**src/rtl/reset_seq_pkg.sv**
```systemverilog
// Shared types and constants for the reset sequencer: FSM state encoding and DRAIN length.
package reset_seq_pkg;

  typedef enum logic [2:0] {
    HOLD,
    STRETCH,
    RELEASE,
    RUN,
    DRAIN
  } state_e;

  localparam int unsigned DRAIN_CYCLES = 2;

  function automatic int unsigned max_u(input int unsigned a, input int unsigned b);
    return (a > b) ? a : b;
  endfunction

endpackage

```
**src/rtl/reset_seq_ctrl_if.sv**
```systemverilog
// Lock/request inputs and per-domain reset/enable outputs of the reset sequencer.
interface reset_seq_ctrl_if #(
  parameter int unsigned NUM_DOMAINS = 4
);

  logic                   LOCK;
  logic                   REQ;
  logic [NUM_DOMAINS-1:0] SRN;
  logic [NUM_DOMAINS-1:0] SP;
  logic                   BUSY;
  logic                   DONE;

  modport master (
    input  LOCK,
    input  REQ,
    output SRN,
    output SP,
    output BUSY,
    output DONE
  );

  modport slave (
    output LOCK,
    output REQ,
    input  SRN,
    input  SP,
    input  BUSY,
    input  DONE
  );

endinterface

```
**src/rtl/lock_sync.sv**
```systemverilog
// Two-flop synchroniser bringing the asynchronous PLL lock into the CK domain.
module lock_sync (
  input  logic i_clk,
  input  logic i_rst_n,
  input  logic i_async,
  output logic o_sync
);

  logic r_meta;
  logic r_sync;

  always_ff @(posedge i_clk or negedge i_rst_n) begin
    if (!i_rst_n) begin
      r_meta <= 1'b0;
      r_sync <= 1'b0;
    end else begin
      r_meta <= i_async;
      r_sync <= r_meta;
    end
  end

  assign o_sync = r_sync;

endmodule

```
**src/rtl/reset_seq_ctrl.sv**
```systemverilog
// Reset sequencer: waits for lock, stretches reset, then releases each domain's reset and
// clock enable in ascending order; drains back to HOLD on request or lock loss.
module reset_seq_ctrl #(
  parameter int unsigned NUM_DOMAINS = 4,
  parameter int unsigned STRETCH     = 16,
  parameter int unsigned STAGE_GAP   = 4
) (
  input  logic              CK,
  input  logic              GSRN,
  reset_seq_ctrl_if.master  bus
);

  import reset_seq_pkg::*;

  localparam int unsigned CntW = $clog2(max_u(STRETCH, STAGE_GAP)) + 1;
  localparam int unsigned IdxW = (NUM_DOMAINS > 1) ? $clog2(NUM_DOMAINS) : 1;

  localparam logic [CntW-1:0]        StretchLast = CntW'(STRETCH - 1);
  localparam logic [CntW-1:0]        GapLast     = CntW'(STAGE_GAP - 1);
  localparam logic [CntW-1:0]        DrainLast   = CntW'(DRAIN_CYCLES - 1);
  localparam logic [IdxW-1:0]        IdxLast     = IdxW'(NUM_DOMAINS - 1);
  localparam logic [NUM_DOMAINS-1:0] Dom0        = NUM_DOMAINS'(1);

  logic                   w_lock_s;
  state_e                 r_state;
  logic [CntW-1:0]        r_cnt;
  logic [IdxW-1:0]        r_idx;
  logic [NUM_DOMAINS-1:0] r_srn;
  logic [NUM_DOMAINS-1:0] r_sp;
  logic                   r_busy;
  logic                   r_done;

  lock_sync u_lock_sync (
    .i_clk   (CK),
    .i_rst_n (GSRN),
    .i_async (bus.LOCK),
    .o_sync  (w_lock_s)
  );

  always_ff @(posedge CK or negedge GSRN) begin
    if (!GSRN) begin
      r_state <= HOLD;
      r_cnt   <= '0;
      r_idx   <= '0;
      r_srn   <= '0;
      r_sp    <= '0;
      r_busy  <= 1'b1;
      r_done  <= 1'b0;
    end else begin
      unique case (r_state)
        HOLD: begin
          r_srn  <= '0;
          r_sp   <= '0;
          r_busy <= 1'b1;
          r_done <= 1'b0;
          if (w_lock_s) begin
            r_state <= reset_seq_pkg::STRETCH;
            r_cnt   <= '0;
          end
        end
        reset_seq_pkg::STRETCH: begin
          if (!w_lock_s) begin
            r_state <= HOLD;
            r_srn   <= '0;
            r_sp    <= '0;
          end else if (r_cnt == StretchLast) begin
            r_state <= RELEASE;
            r_srn   <= Dom0;
            r_cnt   <= '0;
            r_idx   <= '0;
          end else begin
            r_cnt <= r_cnt + CntW'(1);
          end
        end
        RELEASE: begin
          if (!w_lock_s) begin
            r_state <= HOLD;
            r_srn   <= '0;
            r_sp    <= '0;
          end else if (r_cnt == GapLast) begin
            r_cnt <= '0;
            r_sp  <= r_sp | (Dom0 << r_idx);
            if (r_idx == IdxLast) begin
              r_state <= RUN;
              r_busy  <= 1'b0;
              r_done  <= 1'b1;
            end else begin
              // Next domain's reset lifts on the same edge this domain's clock enable does.
              r_srn <= r_srn | (Dom0 << (r_idx + IdxW'(1)));
              r_idx <= r_idx + IdxW'(1);
            end
          end else begin
            r_cnt <= r_cnt + CntW'(1);
          end
        end
        RUN: begin
          if (bus.REQ || !w_lock_s) begin
            r_state <= DRAIN;
            r_sp    <= '0;
            r_busy  <= 1'b1;
            r_done  <= 1'b0;
            r_cnt   <= '0;
          end
        end
        DRAIN: begin
          // Clock enables are already off; give the banks time to settle before reset.
          if (r_cnt == DrainLast) begin
            r_state <= HOLD;
            r_srn   <= '0;
            r_cnt   <= '0;
          end else begin
            r_cnt <= r_cnt + CntW'(1);
          end
        end
        default: begin
          r_state <= HOLD;
          r_srn   <= '0;
          r_sp    <= '0;
          r_busy  <= 1'b1;
          r_done  <= 1'b0;
        end
      endcase
    end
  end

  assign bus.SRN  = r_srn;
  assign bus.SP   = r_sp;
  assign bus.BUSY = r_busy;
  assign bus.DONE = r_done;

endmodule

```
**src/flat_wrapper.sv**
```systemverilog
// flat-port wrapper written by rule: the top's interface ports become plain ports
module reset_seq_ctrl_flat import reset_seq_pkg::*;
#(
  parameter int unsigned NUM_DOMAINS = 4,
  parameter int unsigned STRETCH     = 16,
  parameter int unsigned STAGE_GAP   = 4
)
  (CK, GSRN, bus_LOCK, bus_REQ, bus_SRN, bus_SP, bus_BUSY, bus_DONE);
  reset_seq_ctrl_if #(.NUM_DOMAINS(NUM_DOMAINS)) bus_i ();
  input  logic CK;
  input  logic GSRN;
  input wire logic [$bits(bus_i.LOCK)-1:0] bus_LOCK;
  input wire logic [$bits(bus_i.REQ)-1:0] bus_REQ;
  output wire logic [$bits(bus_i.SRN)-1:0] bus_SRN;
  output wire logic [$bits(bus_i.SP)-1:0] bus_SP;
  output wire logic [$bits(bus_i.BUSY)-1:0] bus_BUSY;
  output wire logic [$bits(bus_i.DONE)-1:0] bus_DONE;
  assign bus_i.LOCK = bus_LOCK;
  assign bus_i.REQ = bus_REQ;
  assign bus_SRN = bus_i.SRN;
  assign bus_SP = bus_i.SP;
  assign bus_BUSY = bus_i.BUSY;
  assign bus_DONE = bus_i.DONE;
  reset_seq_ctrl #(.NUM_DOMAINS(NUM_DOMAINS), .STRETCH(STRETCH), .STAGE_GAP(STAGE_GAP)) u_core (.CK(CK), .GSRN(GSRN), .bus(bus_i));
endmodule
```
**config.mk**
```make
export PLATFORM = asap7
export DESIGN_NAME = reset_seq_ctrl_flat
export DESIGN_NICKNAME = d
export VERILOG_FILES = /design/src/rtl/reset_seq_pkg.sv /design/src/rtl/reset_seq_ctrl_if.sv /design/src/rtl/lock_sync.sv /design/src/rtl/reset_seq_ctrl.sv /design/src/flat_wrapper.sv
export SDC_FILE = /design/constraint.sdc
export NUM_CORES = 1
export LEC_CHECK = 0
export ABC_AREA = 0
export ABC_CLOCK_PERIOD_IN_PS = 630
export BUFFER_PORTS_ARGS = -buffer_cell BUFx2_ASAP7_75t_R
export CORE_UTILIZATION = 32
export CORNER = BC
export DETAILED_ROUTE_END_ITERATION = 16
export PLACE_DENSITY = 0.59
export RECOVER_POWER = 25
export SLEW_MARGIN = 20
export SYNTH_ARGS = -nofsm -noshare
export SYNTH_HDL_FRONTEND = slang
export SYNTH_SLANG_ARGS = --single-unit
```
**constraint.sdc**
```tcl
# times in ps, capacitances in fF
create_clock -name CK -period 630 [get_ports CK]
set_clock_uncertainty 15 [all_clocks]
set_input_delay 189 -clock CK [delete_from_list [all_inputs] [get_ports CK]]
set_output_delay 189 -clock CK [all_outputs]
set_load 1 [all_outputs]
```
After elaboration in Yosys (flattened, before gate mapping)

Index checks and enable logic that the tools add are counted.

Add/sub/neg operators: 2
Equal/unequal tests: 22
Shift operators: 2
Muxes and demuxes: 45
Bitwise logic cells: 5
Reduce and logical (&&, ||, !) cells: 12

Operators with widths:

| kind                                                               | count |
|---|---|
| 4-bit 2-to-1 mux                                                   | 10 |
| 5-bit 2-to-1 mux                                                   | 7 |
| 4-bit case mux with 4 select lines                                 | 2 |
| 5-bit case mux with 5 select lines                                 | 1 |
| 3-bit 2-to-1 mux                                                   | 8 |
| 3-bit case mux with 5 select lines                                 | 1 |
| 5-bit AND reduction                                                | 3 |
| 6-bit AND reduction                                                | 2 |
| 2-bit 2-to-1 mux                                                   | 5 |
| 2-bit by 1-bit != test with 1-bit output (second input constant)   | 5 |
| 2-bit != test (second input constant)                              | 5 |
| 3-bit by 2-bit != test with 1-bit output (second input constant)   | 3 |
| 1-bit 2-to-1 mux                                                   | 8 |
| 4-bit bitwise OR                                                   | 2 |
| 1-bit by 2-bit << shifter with 4-bit output (first input constant) | 2 |
| 3-bit by 2-bit == test with 1-bit output (second input constant)   | 2 |
| 1-bit case mux with 3 select lines                                 | 2 |
| 5-bit by 1-bit adder with 5-bit output (second input constant)     | 1 |
| 5-bit by 1-bit == test with 1-bit output (second input constant)   | 1 |
| 5-bit by 2-bit == test with 1-bit output (second input constant)   | 1 |
| 5-bit by 4-bit == test with 1-bit output (second input constant)   | 1 |
| 5-bit nonzero test                                                 | 1 |
| 2-bit case mux with 2 select lines                                 | 1 |
| 4-bit AND reduction                                                | 1 |
| 11 further kinds                                                   | 13 |

Register bits: 22
Input bits: 4
Output and inout port bits: 10
Word-level logic and storage cells: 97

Longest topological paths before layout

Gate-level depths: netlist of the first run.

Depth in word-level cells: 7
Gate-level depth with buffers: 7
Mapped depth without buffers: 5

Hierarchy

A second synthesis of the first run with hierarchy kept.

Cell total of the unflattened synthesis: 173
Area total of the unflattened synthesis: 22.730 µm²

Modules (own cells, without submodules):

| module         | times used | cells an instance | area an instance (µm²) | seq. area each (µm²) |
|---|---|---|---|---|
| reset_seq_ctrl | 1          | 168               | 21.783                 | 7.582 |
| lock_sync      | 1          | 5                 | 0.948                  | 0.758 |

Worst setup path after synthesis of the first run

No wires, ideal clock.

Path type: input -> register
Start: input port bus_REQ
End: register u_core.r_cnt[1]
Setup time: 14.8 ps
Arrival time: 281.0 ps
Data required time: 600.2 ps
Path slack: 319.2 ps
Stages on the path: 5
Buffers on the path: 0
Path through: OR3x1 NAND2x1 AO221x1 OR3x1 AND3x1

Cells in the longest elaborated chain, start to end: 3

Ends and longest elaborated chain:

| what                                               | line                  | text |
|---|---|---|
| start: declaration                                 | flat_wrapper.sv:13    | `input wire logic [$bits(bus_i.REQ)-1:0] bus_REQ;` |
| 1-bit logical OR                                   | reset_seq_ctrl.sv:97  | `if (bus.REQ \|\| !w_lock_s) begin` |
| 2-bit by 1-bit != test with 1-bit output (no line) | n/a                   |  |
| 5-bit AND reduction (no line)                      | n/a                   |  |
| end signal: assignment                             | reset_seq_ctrl.sv:72  | `r_cnt <= r_cnt + CntW'(1);` |
| end signal: assignment                             | reset_seq_ctrl.sv:93  | `r_cnt <= r_cnt + CntW'(1);` |
| end signal: assignment                             | reset_seq_ctrl.sv:112 | `r_cnt <= r_cnt + CntW'(1);` |
| end: declaration                                   | reset_seq_ctrl.sv:26  | `logic [CntW-1:0] r_cnt;` |

Every way passes these cells.
A chain may end at the register's enable or synchronous reset.

Final worst setup path of the first run

Start: register u_core.r_srn[2], in the netlist u_core.bus.SRN[2]
End: output port bus_SRN[2]

RTL lines:

| what                     | line                 | text |
|---|---|---|
| start: declaration       | reset_seq_ctrl.sv:28 | `logic [NUM_DOMAINS-1:0] r_srn;` |
| start signal: assignment | reset_seq_ctrl.sv:68 | `r_srn <= Dom0;` |
| start signal: assignment | reset_seq_ctrl.sv:89 | `r_srn <= r_srn \| (Dom0 << (r_idx + IdxW'(1)));` |
| end: declaration         | flat_wrapper.sv:14   | `output wire logic [$bits(bus_i.SRN)-1:0] bus_SRN;` |

No word-level cell between the ends.

==> impl_metrics.env, run 1 <==
export IMPL_gp_congestion=0.518
export IMPL_r2r_worst_path_cells=5
export IMPL_drtIter0Drc=20
export IMPL_critPathKind="flop to primary output"
export IMPL_insertion_delay_ps=35
export IMPL_finalPower_uw=250
export IMPL_routed_wl_microns=389
export IMPL_cts_tree="done"
export IMPL_layout_drive_gt1_share_pct=23.8
export IMPL_antenna_cells=0
export IMPL_ctsResizeCount=0
export IMPL_num_vias=1560
export IMPL_clock_sinks=22
export IMPL_rsz0062_at_grt="no"
export IMPL_dpl_hpwl_microns=295
export IMPL_start_util_pct=33.7
export IMPL_worstHoldPathCells=1
export IMPL_grt_max_degree=23
export IMPL_yosys_register_bits=22
export IMPL_cts_buffer_depth=2
export IMPL_viasPerCell=6.32
export IMPL_nNetsFinal=195
export IMPL_syn_avg_cell_area_sq_um=0.134
export IMPL_drt_m2_wl_microns=167
export IMPL_grt_pass1_vias=1390
export IMPL_syn_cell_area_sq_um=21.4
export IMPL_cp_required_ps=426
export IMPL_port_buffers=13
export IMPL_m3_length_microns=184
export IMPL_synth_top_area_share_pct=39.0
export IMPL_hold_path_class="flop to flop"
export IMPL_die_h_microns=10.2
export IMPL_hp_start="u_core.u_lock_sync.r_meta"
export IMPL_yosysTopAreaCell="DFFASRHQNx1"
export IMPL_hold_viol=0
export IMPL_yosysSeqAreaShare_pct=39.0
export IMPL_area_growth_pct=14.0
export IMPL_cts_hold_buf=0
export IMPL_dr_pass1_iters=4
export IMPL_cp_max_fo=2
export IMPL_yosysWarnings=1
export IMPL_max_freq_mhz=3210
export IMPL_highest_layer="M5"
export IMPL_clk_pin_slew_ps=28
export IMPL_leakage_uw=0.0118
export IMPL_grt_usage_pct=4.84
export IMPL_finalSetupViolations=0
export IMPL_r2r_end="u_core.bus.SRN[3]"
export IMPL_tightest_slew_ps=84.4
export IMPL_grt_overflow_total=0
export IMPL_slew_headroom_pct=73.6
export IMPL_critPathCaptureType="primary output"
export IMPL_synth_cells=160
export IMPL_drv_cap=0
export IMPL_startpoint_type="flop"
export IMPL_r2r_slack_ps=374
export IMPL_synth_cell_type_count=34
export IMPL_crit_arrival_ps=108
export IMPL_path_cells="INVx1 > BUFx2"
export IMPL_fp_dieW_microns=10.2
export IMPL_io_pins=14
export IMPL_htreeDepth=1
export IMPL_tns_ps=0
export IMPL_dieArea_sq_um=104
export IMPL_min_to="u_core.u_lock_sync.o_sync"
export IMPL_slew_viol_final=0
export IMPL_finalCritPeriodShare_pct=49.5
export IMPL_root_buffer="BUFx2"
export IMPL_dr_wl_m4_microns=29
export IMPL_slowest_delay_ps=50
export IMPL_wl_per_cell_microns=1.57
export IMPL_max_vdd_ir_drop_v=0.00185
export IMPL_synth_area_top_cells="DFFASRHQNx1, AO21x1, INVx1"
export IMPL_cts_setup_buffers=0
export IMPL_grt_pass1_wl_microns=631
export IMPL_ant_nets=0
export IMPL_row_count=29
export IMPL_r2r_start="u_core.r_state[1]"
export IMPL_cts_buffers=3
export IMPL_pwr_density_cell_mw_per_mm2=10300
export IMPL_drc=0
export IMPL_cp_slowest_cell="DFFASRHQNx1"
export IMPL_period_needed_ps=312
export IMPL_status="complete, no violations"
export IMPL_core_area_sq_um=63.4
-- flip-flops by register name, indices dropped and copies added (netlist names) --
name,flops
u_core.r_idx,2
u_core.bus.DONE,1
u_core.r_cnt,5
u_core.r_state,3
u_core.bus.BUSY,1
u_core.u_lock_sync.r_meta,1
u_core.bus.SP,4
u_core.bus.SRN,4
u_core.u_lock_sync.o_sync,1
-- final cells by class --
type,instances,area (sq um)
fillers,332,39.0
tie cells,22,0.962
multi-input cells,104,11.1
clock buffers,3,0.219
well taps,58,1.69
flip-flops and latches,22,8.34
inverters,25,1.14
repair buffers,13,0.948
-- per-layer routing --
layer  GRT usage, %  up-vias
M7                0        -
M6                0        0
M5             1.22        0
M4             1.33        8
M3             9.78       73
M2             11.2      877
M1                -      602
-- placed cells by master (no fill, tap or decap), drive strengths merged, types with 4 or more instances in the layout --
master	Yosys	routed
INV	25	25
DFFASRHQN	22	22
TIEHI	1	22
AO21	19	19
BUF	8	16
AND2	10	10
OR3	9	9
OR4	7	7
AND4	6	6
AND3	6	6
OA21	6	6
NOR2	5	5
AOI21	5	5
AO22	4	4
-- cell usage after synthesis --
master and number:
OA211x2 2, OR4x1 6, XNOR2x2 1, OR4x2 1, XOR2x2 1, OAI21x1 2, AO22x1 4, AO21x1 18
BUFx2 2, AND4x1 6, AO21x2 1, INVx2 3, OR3x4 1, OR3x1 8, OA31x2 1, NAND2x1 3
AND2x2 10, AOI21x1 5, BUFx3 4, AOI22x1 2, DFFASRHQNx1 22, OA21x2 6, BUFx6f 2, AND3x1 6
AO221x1 1, INVx1 22, NAND3x1 2, AND5x1 2, AO32x1 3, AOI221x1 2, TIEHIx1 1, OR2x2 2
NOR2x1 5, NOR3x1 3
-- stage by stage --
| step | setup WS, ps | hold slack, ps | util (%) | instance area [sq um] | instances |
|---|---|---|---|---|---|
| floorplan | 319 | 15.8 | - | 22.3 | 181 |
| global placement | 301 | 16.9 | 38.1 | 24.2 | 244 |
| detailed placement | 300 | 17.0 | 38.1 | 24.2 | 244 |
| CTS | 317 | 17.5 | 38.4 | 24.4 | 247 |
| global route | 313 | 18.5 | 38.4 | 24.4 | 247 |
| finish | 318 | 17.3 | 38.4 | 24.4 | 247 |
-- logic make-up after synthesis --
| family | Yosys count | share of synthesized area, % |
|---|---|---|
| xor gates and xnor gates | 2 | 1.50 |
| AOI/OAI and AO/OA | 47 | 24.7 |
| other | 1 | 0.204 |
| and+or+nand+nor | 55 | 25.6 |
| buffers and inverters | 33 | 9.00 |
| DFF | 22 | 39.0 |
-- worst max-delay path: cells and delay by family, from the launching register on --
| family | cells | cell delay [ps] |
|---|---|---|
| buffers and inverters | 2 | 23 |
| DFF | 1 | 50 |
-- how the worst max path moves through the flow --
stage / startpoint / endpoint / slack (ps)
2_1_floorplan: bus_REQ / u_core.r_cnt[1] / 319
3_3_place_gp: bus_REQ / u_core.r_cnt[1] / 301
3_5_place_dp: bus_REQ / u_core.r_cnt[1] / 300
4_1_cts: u_core.bus.SRN[2] / bus_SRN[2] / 317
5_1_grt: u_core.bus.SRN[2] / bus_SRN[2] / 313
6_report: u_core.bus.SRN[2] / bus_SRN[2] / 318
-- power by group --
part	leakage [uW]	switching [uW]	internal, uW
Combinational	0.00933	78.3	71.8
Clock	0.000130	15.9	6.55
Sequential	0.00233	22.2	55.2
(Power assumes the default switching activity.)
==> run 2: changes to the inputs <==
ABC_CLOCK_PERIOD_IN_PS = 320   (was 630)
clock period = 320 ps   (was 630 ps; I/O delays follow)
==> impl_metrics.env, run 2 (same netlist as run 1, synthesis figures left out) <==
export IMPL_status="complete, no violations"
export IMPL_routed_wl_microns=387
export IMPL_finalSetupViolations=0
export IMPL_rsz0062_at_grt="no"
export IMPL_drtIter0Drc=42
export IMPL_slowest_delay_ps=70
export IMPL_die_h_microns=10.2
export IMPL_hold_path_class="flop to flop"
export IMPL_final_core_util_pct=38.7
export IMPL_cts_hold_buf=0
export IMPL_switching_share_pct=45.5
export IMPL_leakage_uw=0.0120
export IMPL_root_buffer="BUFx2"
export IMPL_r2r_slack_ps=65
export IMPL_start_util_pct=33.7
export IMPL_dr_pass1_iters=2
export IMPL_io_pins=14
export IMPL_mostFrequentLayoutCells="INVx1, DFFASRHQNx1, TIEHIx1"
export IMPL_nNetsFinal=195
export IMPL_fp_dieW_microns=10.2
export IMPL_pwr_share_clk_pct=11.8
export IMPL_worstHoldPathCells=1
export IMPL_drc=0
export IMPL_critPathCaptureType="flop"
export IMPL_drv_cap=0
export IMPL_largest_register="u_core.r_cnt"
export IMPL_cts_setup_buffers=0
export IMPL_r2r_end="u_core.bus.SRN[2]"
export IMPL_slew_viol_final=0
export IMPL_insertion_delay_ps=36
export IMPL_drt_m2_wl_microns=170
export IMPL_startpoint_type="flop"
export IMPL_dieArea_sq_um=104
export IMPL_critPathKind="flop to flop"
export IMPL_gp_congestion=0.517
export IMPL_grt_usage_pct=4.78
export IMPL_min_to="u_core.u_lock_sync.o_sync"
export IMPL_cp_max_fo=11
export IMPL_cts_tree="done"
export IMPL_viasPerCell=6.13
export IMPL_row_count=29
export IMPL_ant_nets=0
export IMPL_intPower_uw=277
export IMPL_layout_drive_gt1_share_pct=24.2
export IMPL_cts_buffer_depth=2
export IMPL_period_needed_ps=255
export IMPL_critPathTopFamily="simple AND/OR/NAND/NOR gates"
export IMPL_grt_pass1_vias=1357
export IMPL_grt_max_degree=23
export IMPL_grt_overflow_total=0
export IMPL_num_vias=1519
export IMPL_cp_required_ps=330
export IMPL_cts_buffers=3
export IMPL_htreeDepth=1
export IMPL_seq_power_share_pct=29.9
export IMPL_hold_viol=0
export IMPL_grt_pass1_wl_microns=634
export IMPL_hp_start="u_core.u_lock_sync.r_meta"
export IMPL_crit_cells=5
export IMPL_dpl_hpwl_microns=287
export IMPL_tns_ps=0
export IMPL_power_switching_uw=231
export IMPL_max_freq_mhz=3920
export IMPL_slew_headroom_pct=74.7
export IMPL_holdWs_ps=16.8
export IMPL_area_growth_pct=14.8
export IMPL_dr_wl_m4_microns=25
export IMPL_crit_start="u_core.r_state[1]"
export IMPL_wl_per_cell_microns=1.56
export IMPL_max_vdd_ir_drop_v=0.00378
export IMPL_largest_reg_flops=5
export IMPL_finalCritPeriodShare_pct=79.8
export IMPL_port_buffers=13
export IMPL_antenna_cells=0
export IMPL_ctsResizeCount=0
export IMPL_clk_pin_slew_ps=29
export IMPL_core_area_sq_um=63.4
export IMPL_fill_cells=339
export IMPL_r2r_worst_path_cells=5
export IMPL_path_cells="INVx1 > AND4x1 > AO32x1 > NOR3x1 > AOI21x1"
export IMPL_crit_arrival_ps=265
export IMPL_m3_length_microns=185
export IMPL_pwr_density_cell_mw_per_mm2=20700
export IMPL_clock_sinks=22
export IMPL_power_frac_comb_pct=58.3
export IMPL_r2r_start="u_core.r_state[1]"
export IMPL_cp_num_buf_inv=1
export IMPL_tightest_slew_ps=81.0
export IMPL_cp_slowest_cell="DFFASRHQNx1"
## run 2: power groups by stage
stage	sequential, uW	clock, uW	combinational (uW)
2_1_floorplan	125	0	301
3_3_place_gp	155	0	296
3_5_place_dp	155	0	295
4_1_cts	152	61.7	296
5_1_grt	154	63.6	311
6_report	152	60.1	296
## run 2: routing by layer
layer | track usage [%] | share of wire [%] | up-vias
M1 | - | - | 603
M2 | 11.5 | 44 | 846
M3 | 9.29 | 48 | 62
M4 | 1.41 | 6.5 | 8
M5 | 1.05 | 1.3 | 0
M6 | 0 | 0 | 0
M7 | 0 | 0 | -
## run 2: layout make-up
cell class / instances / area [sq um] / area share, %
Tie cell: 22 / 0.962 / 3.92
Inverter: 25 / 1.14 / 4.63
Tap cell: 58 / 1.69 / 6.89
Clock buffer: 4 / 0.394 / 1.60
Timing Repair Buffer: 13 / 0.948 / 3.86
Multi-Input combinational cell: 104 / 11.1 / 45.1
Sequential cell: 22 / 8.34 / 34.0
## run 2: per-stage QoR
stage	instance area, sq um	instances	total power (uW)	setup WS (ps)
after floorplan	22.3	181	427	102
after global placement	24.2	244	451	75.9
after detailed placement	24.2	244	450	71.4
after CTS	24.6	248	510	68.4
after global routing	24.6	248	529	58.9
final	24.6	248	508	64.7
## run 2: worst max path at each step
stage / end / slack, ps
3_5_place_dp: u_core.bus.SRN[2] / 71
2_1_floorplan: u_core.r_cnt[1] / 102
3_3_place_gp: u_core.bus.SRN[1] / 76
4_1_cts: u_core.bus.SRN[2] / 68
6_report: u_core.bus.SRN[2] / 65
5_1_grt: u_core.bus.SRN[2] / 59
==> run 3: changes to the inputs <==
ABC_CLOCK_PERIOD_IN_PS = 240   (was 320)
clock period = 240 ps   (was 320 ps; I/O delays follow)
==> impl_metrics.env, run 3 (same netlist as run 1, synthesis figures left out) <==
export IMPL_fin_area_sq_um=25.1
export IMPL_cp_required_ps=248
export IMPL_crit_arrival_ps=230
export IMPL_pwr_density_cell_mw_per_mm2=27600
export IMPL_cts_tree="done"
export IMPL_cts_buffer_depth=2
export IMPL_largest_register="u_core.r_cnt"
export IMPL_grt_usage_pct=4.88
export IMPL_ant_nets=0
export IMPL_clk_pin_slew_ps=29
export IMPL_leakage_uw=0.0126
export IMPL_routed_wl_microns=396
export IMPL_nNetsFinal=201
export IMPL_wl_per_cell_microns=1.56
export IMPL_period_needed_ps=222
export IMPL_finalSetupViolations=0
export IMPL_drt_m2_wl_microns=164
export IMPL_start_util_pct=33.7
export IMPL_io_pins=14
export IMPL_layout_drive_gt1_share_pct=26.5
export IMPL_clock_sinks=22
export IMPL_fp_dieW_microns=10.2
export IMPL_m3_length_microns=191
export IMPL_grt_pass1_wl_microns=650
export IMPL_grt_pass1_vias=1413
export IMPL_power_frac_comb_pct=61.3
export IMPL_root_buffer="BUFx2"
export IMPL_dr_wl_m4_microns=36
export IMPL_crit_start="u_core.r_state[0]"
export IMPL_insertion_delay_ps=36
export IMPL_dieArea_sq_um=104
export IMPL_row_count=29
export IMPL_port_buffers=13
export IMPL_status="complete, no violations"
export IMPL_pwr_share_clk_pct=11.5
export IMPL_fill_cells=335
export IMPL_power_switching_uw=312
export IMPL_hold_viol=0
export IMPL_holdWs_ps=16.4
export IMPL_cts_hold_buf=0
export IMPL_ctsResizeCount=0
export IMPL_rsz0062_at_grt="no"
export IMPL_tns_ps=0
export IMPL_hp_start="bus_LOCK"
export IMPL_intPower_uw=381
export IMPL_slew_viol_final=0
export IMPL_die_h_microns=10.2
export IMPL_critPathCaptureType="flop"
export IMPL_drc=0
export IMPL_seq_power_share_pct=27.2
export IMPL_antenna_cells=0
export IMPL_tightest_slew_ps=75.0
export IMPL_finalPower_uw=693
export IMPL_switching_share_pct=45.1
export IMPL_gp_congestion=0.507
export IMPL_slew_headroom_pct=76.6
export IMPL_dpl_cell_area_sq_um=24.7
export IMPL_area_growth_pct=17.2
export IMPL_htreeDepth=1
export IMPL_mostFrequentLayoutCells="INVx1, DFFASRHQNx1, TIEHIx1"
export IMPL_grt_overflow_total=0
export IMPL_num_vias=1592
export IMPL_drv_cap=0
export IMPL_max_freq_mhz=4510
export IMPL_startpoint_type="flop"
export IMPL_core_area_sq_um=63.4
export IMPL_viasPerCell=6.27
export IMPL_final_core_util_pct=39.5
export IMPL_critPathKind="flop to flop"
export IMPL_max_vdd_ir_drop_v=0.00558
export IMPL_drtIter0Drc=42
export IMPL_grt_max_degree=23
export IMPL_cts_setup_buffers=0
export IMPL_finalCritPeriodShare_pct=92.3
export IMPL_largest_reg_flops=5
export IMPL_r2r_start="u_core.r_state[0]"
export IMPL_dr_pass1_iters=2
export IMPL_hold_path_class="input pin to flop"
export IMPL_dpl_hpwl_microns=298
export IMPL_cp_max_fo=11
export IMPL_cts_buffers=3
run 3: cell count changes in the layout (fill, tap and decap cells not counted), sizes merged:
cell | previous run | this run
BUF | 17 | 23
run 3: through the flow:
step	instances	worst slack (ps)
after floorplan	181	31.9
after global placement	250	23.6
after detailed placement	250	22.8
after CTS	254	19.4
after global routing	254	13.5
final	254	18.4
run 3: path summary, 6_finish.rpt:
check,endpoint,slack (ps),cells past startpoint
setup / recovery,u_core.bus.SRN[0],18,5
hold / removal,u_core.u_lock_sync.r_meta,16,1
setup reg to reg,u_core.bus.SRN[0],18,5
hold reg to reg,u_core.u_lock_sync.o_sync,17,1
max in group asynchronous,u_core.bus.BUSY,145,1
min in group asynchronous,u_core.bus.SRN[0],26,1
run 3: layer usage:
layer  track usage [%]  part of all wire, %  vias up
M1                   -                    -      615
M2                11.6                   41      889
M3                9.60                   48       83
M4                1.93                  9.1        5
M5               0.672                  1.0        0
M6                   0                    0        0
M7                   0                    0        -
run 3: worst max-delay path: stages (launching register included):
cell and delay (ps):
DFFASRHQNx1 70, NOR2x1 24, OA211x2 33, AO21x2 24, OR3x4 34, OAI21x1 7
run 3: power by group through the flow:
stage / sequential (uW) / clock, uW / combinational (uW)
floorplan: 167 / 0 / 402
global placement: 192 / 0 / 423
detailed placement: 193 / 0 / 422
CTS: 189 / 81.9 / 424
global route: 192 / 84.1 / 442
finish: 189 / 79.8 / 425
run 3: cell type report:
type,count,area [sq um],share of cell area (%)
inverter,25,1.14,4.53
sequential,22,8.34,33.3
tie,22,0.962,3.84
tap,58,1.69,6.74
timing repair buffer,19,1.47,5.87
multi-input combinational,104,11.1,44.2
clock buffer,4,0.394,1.57
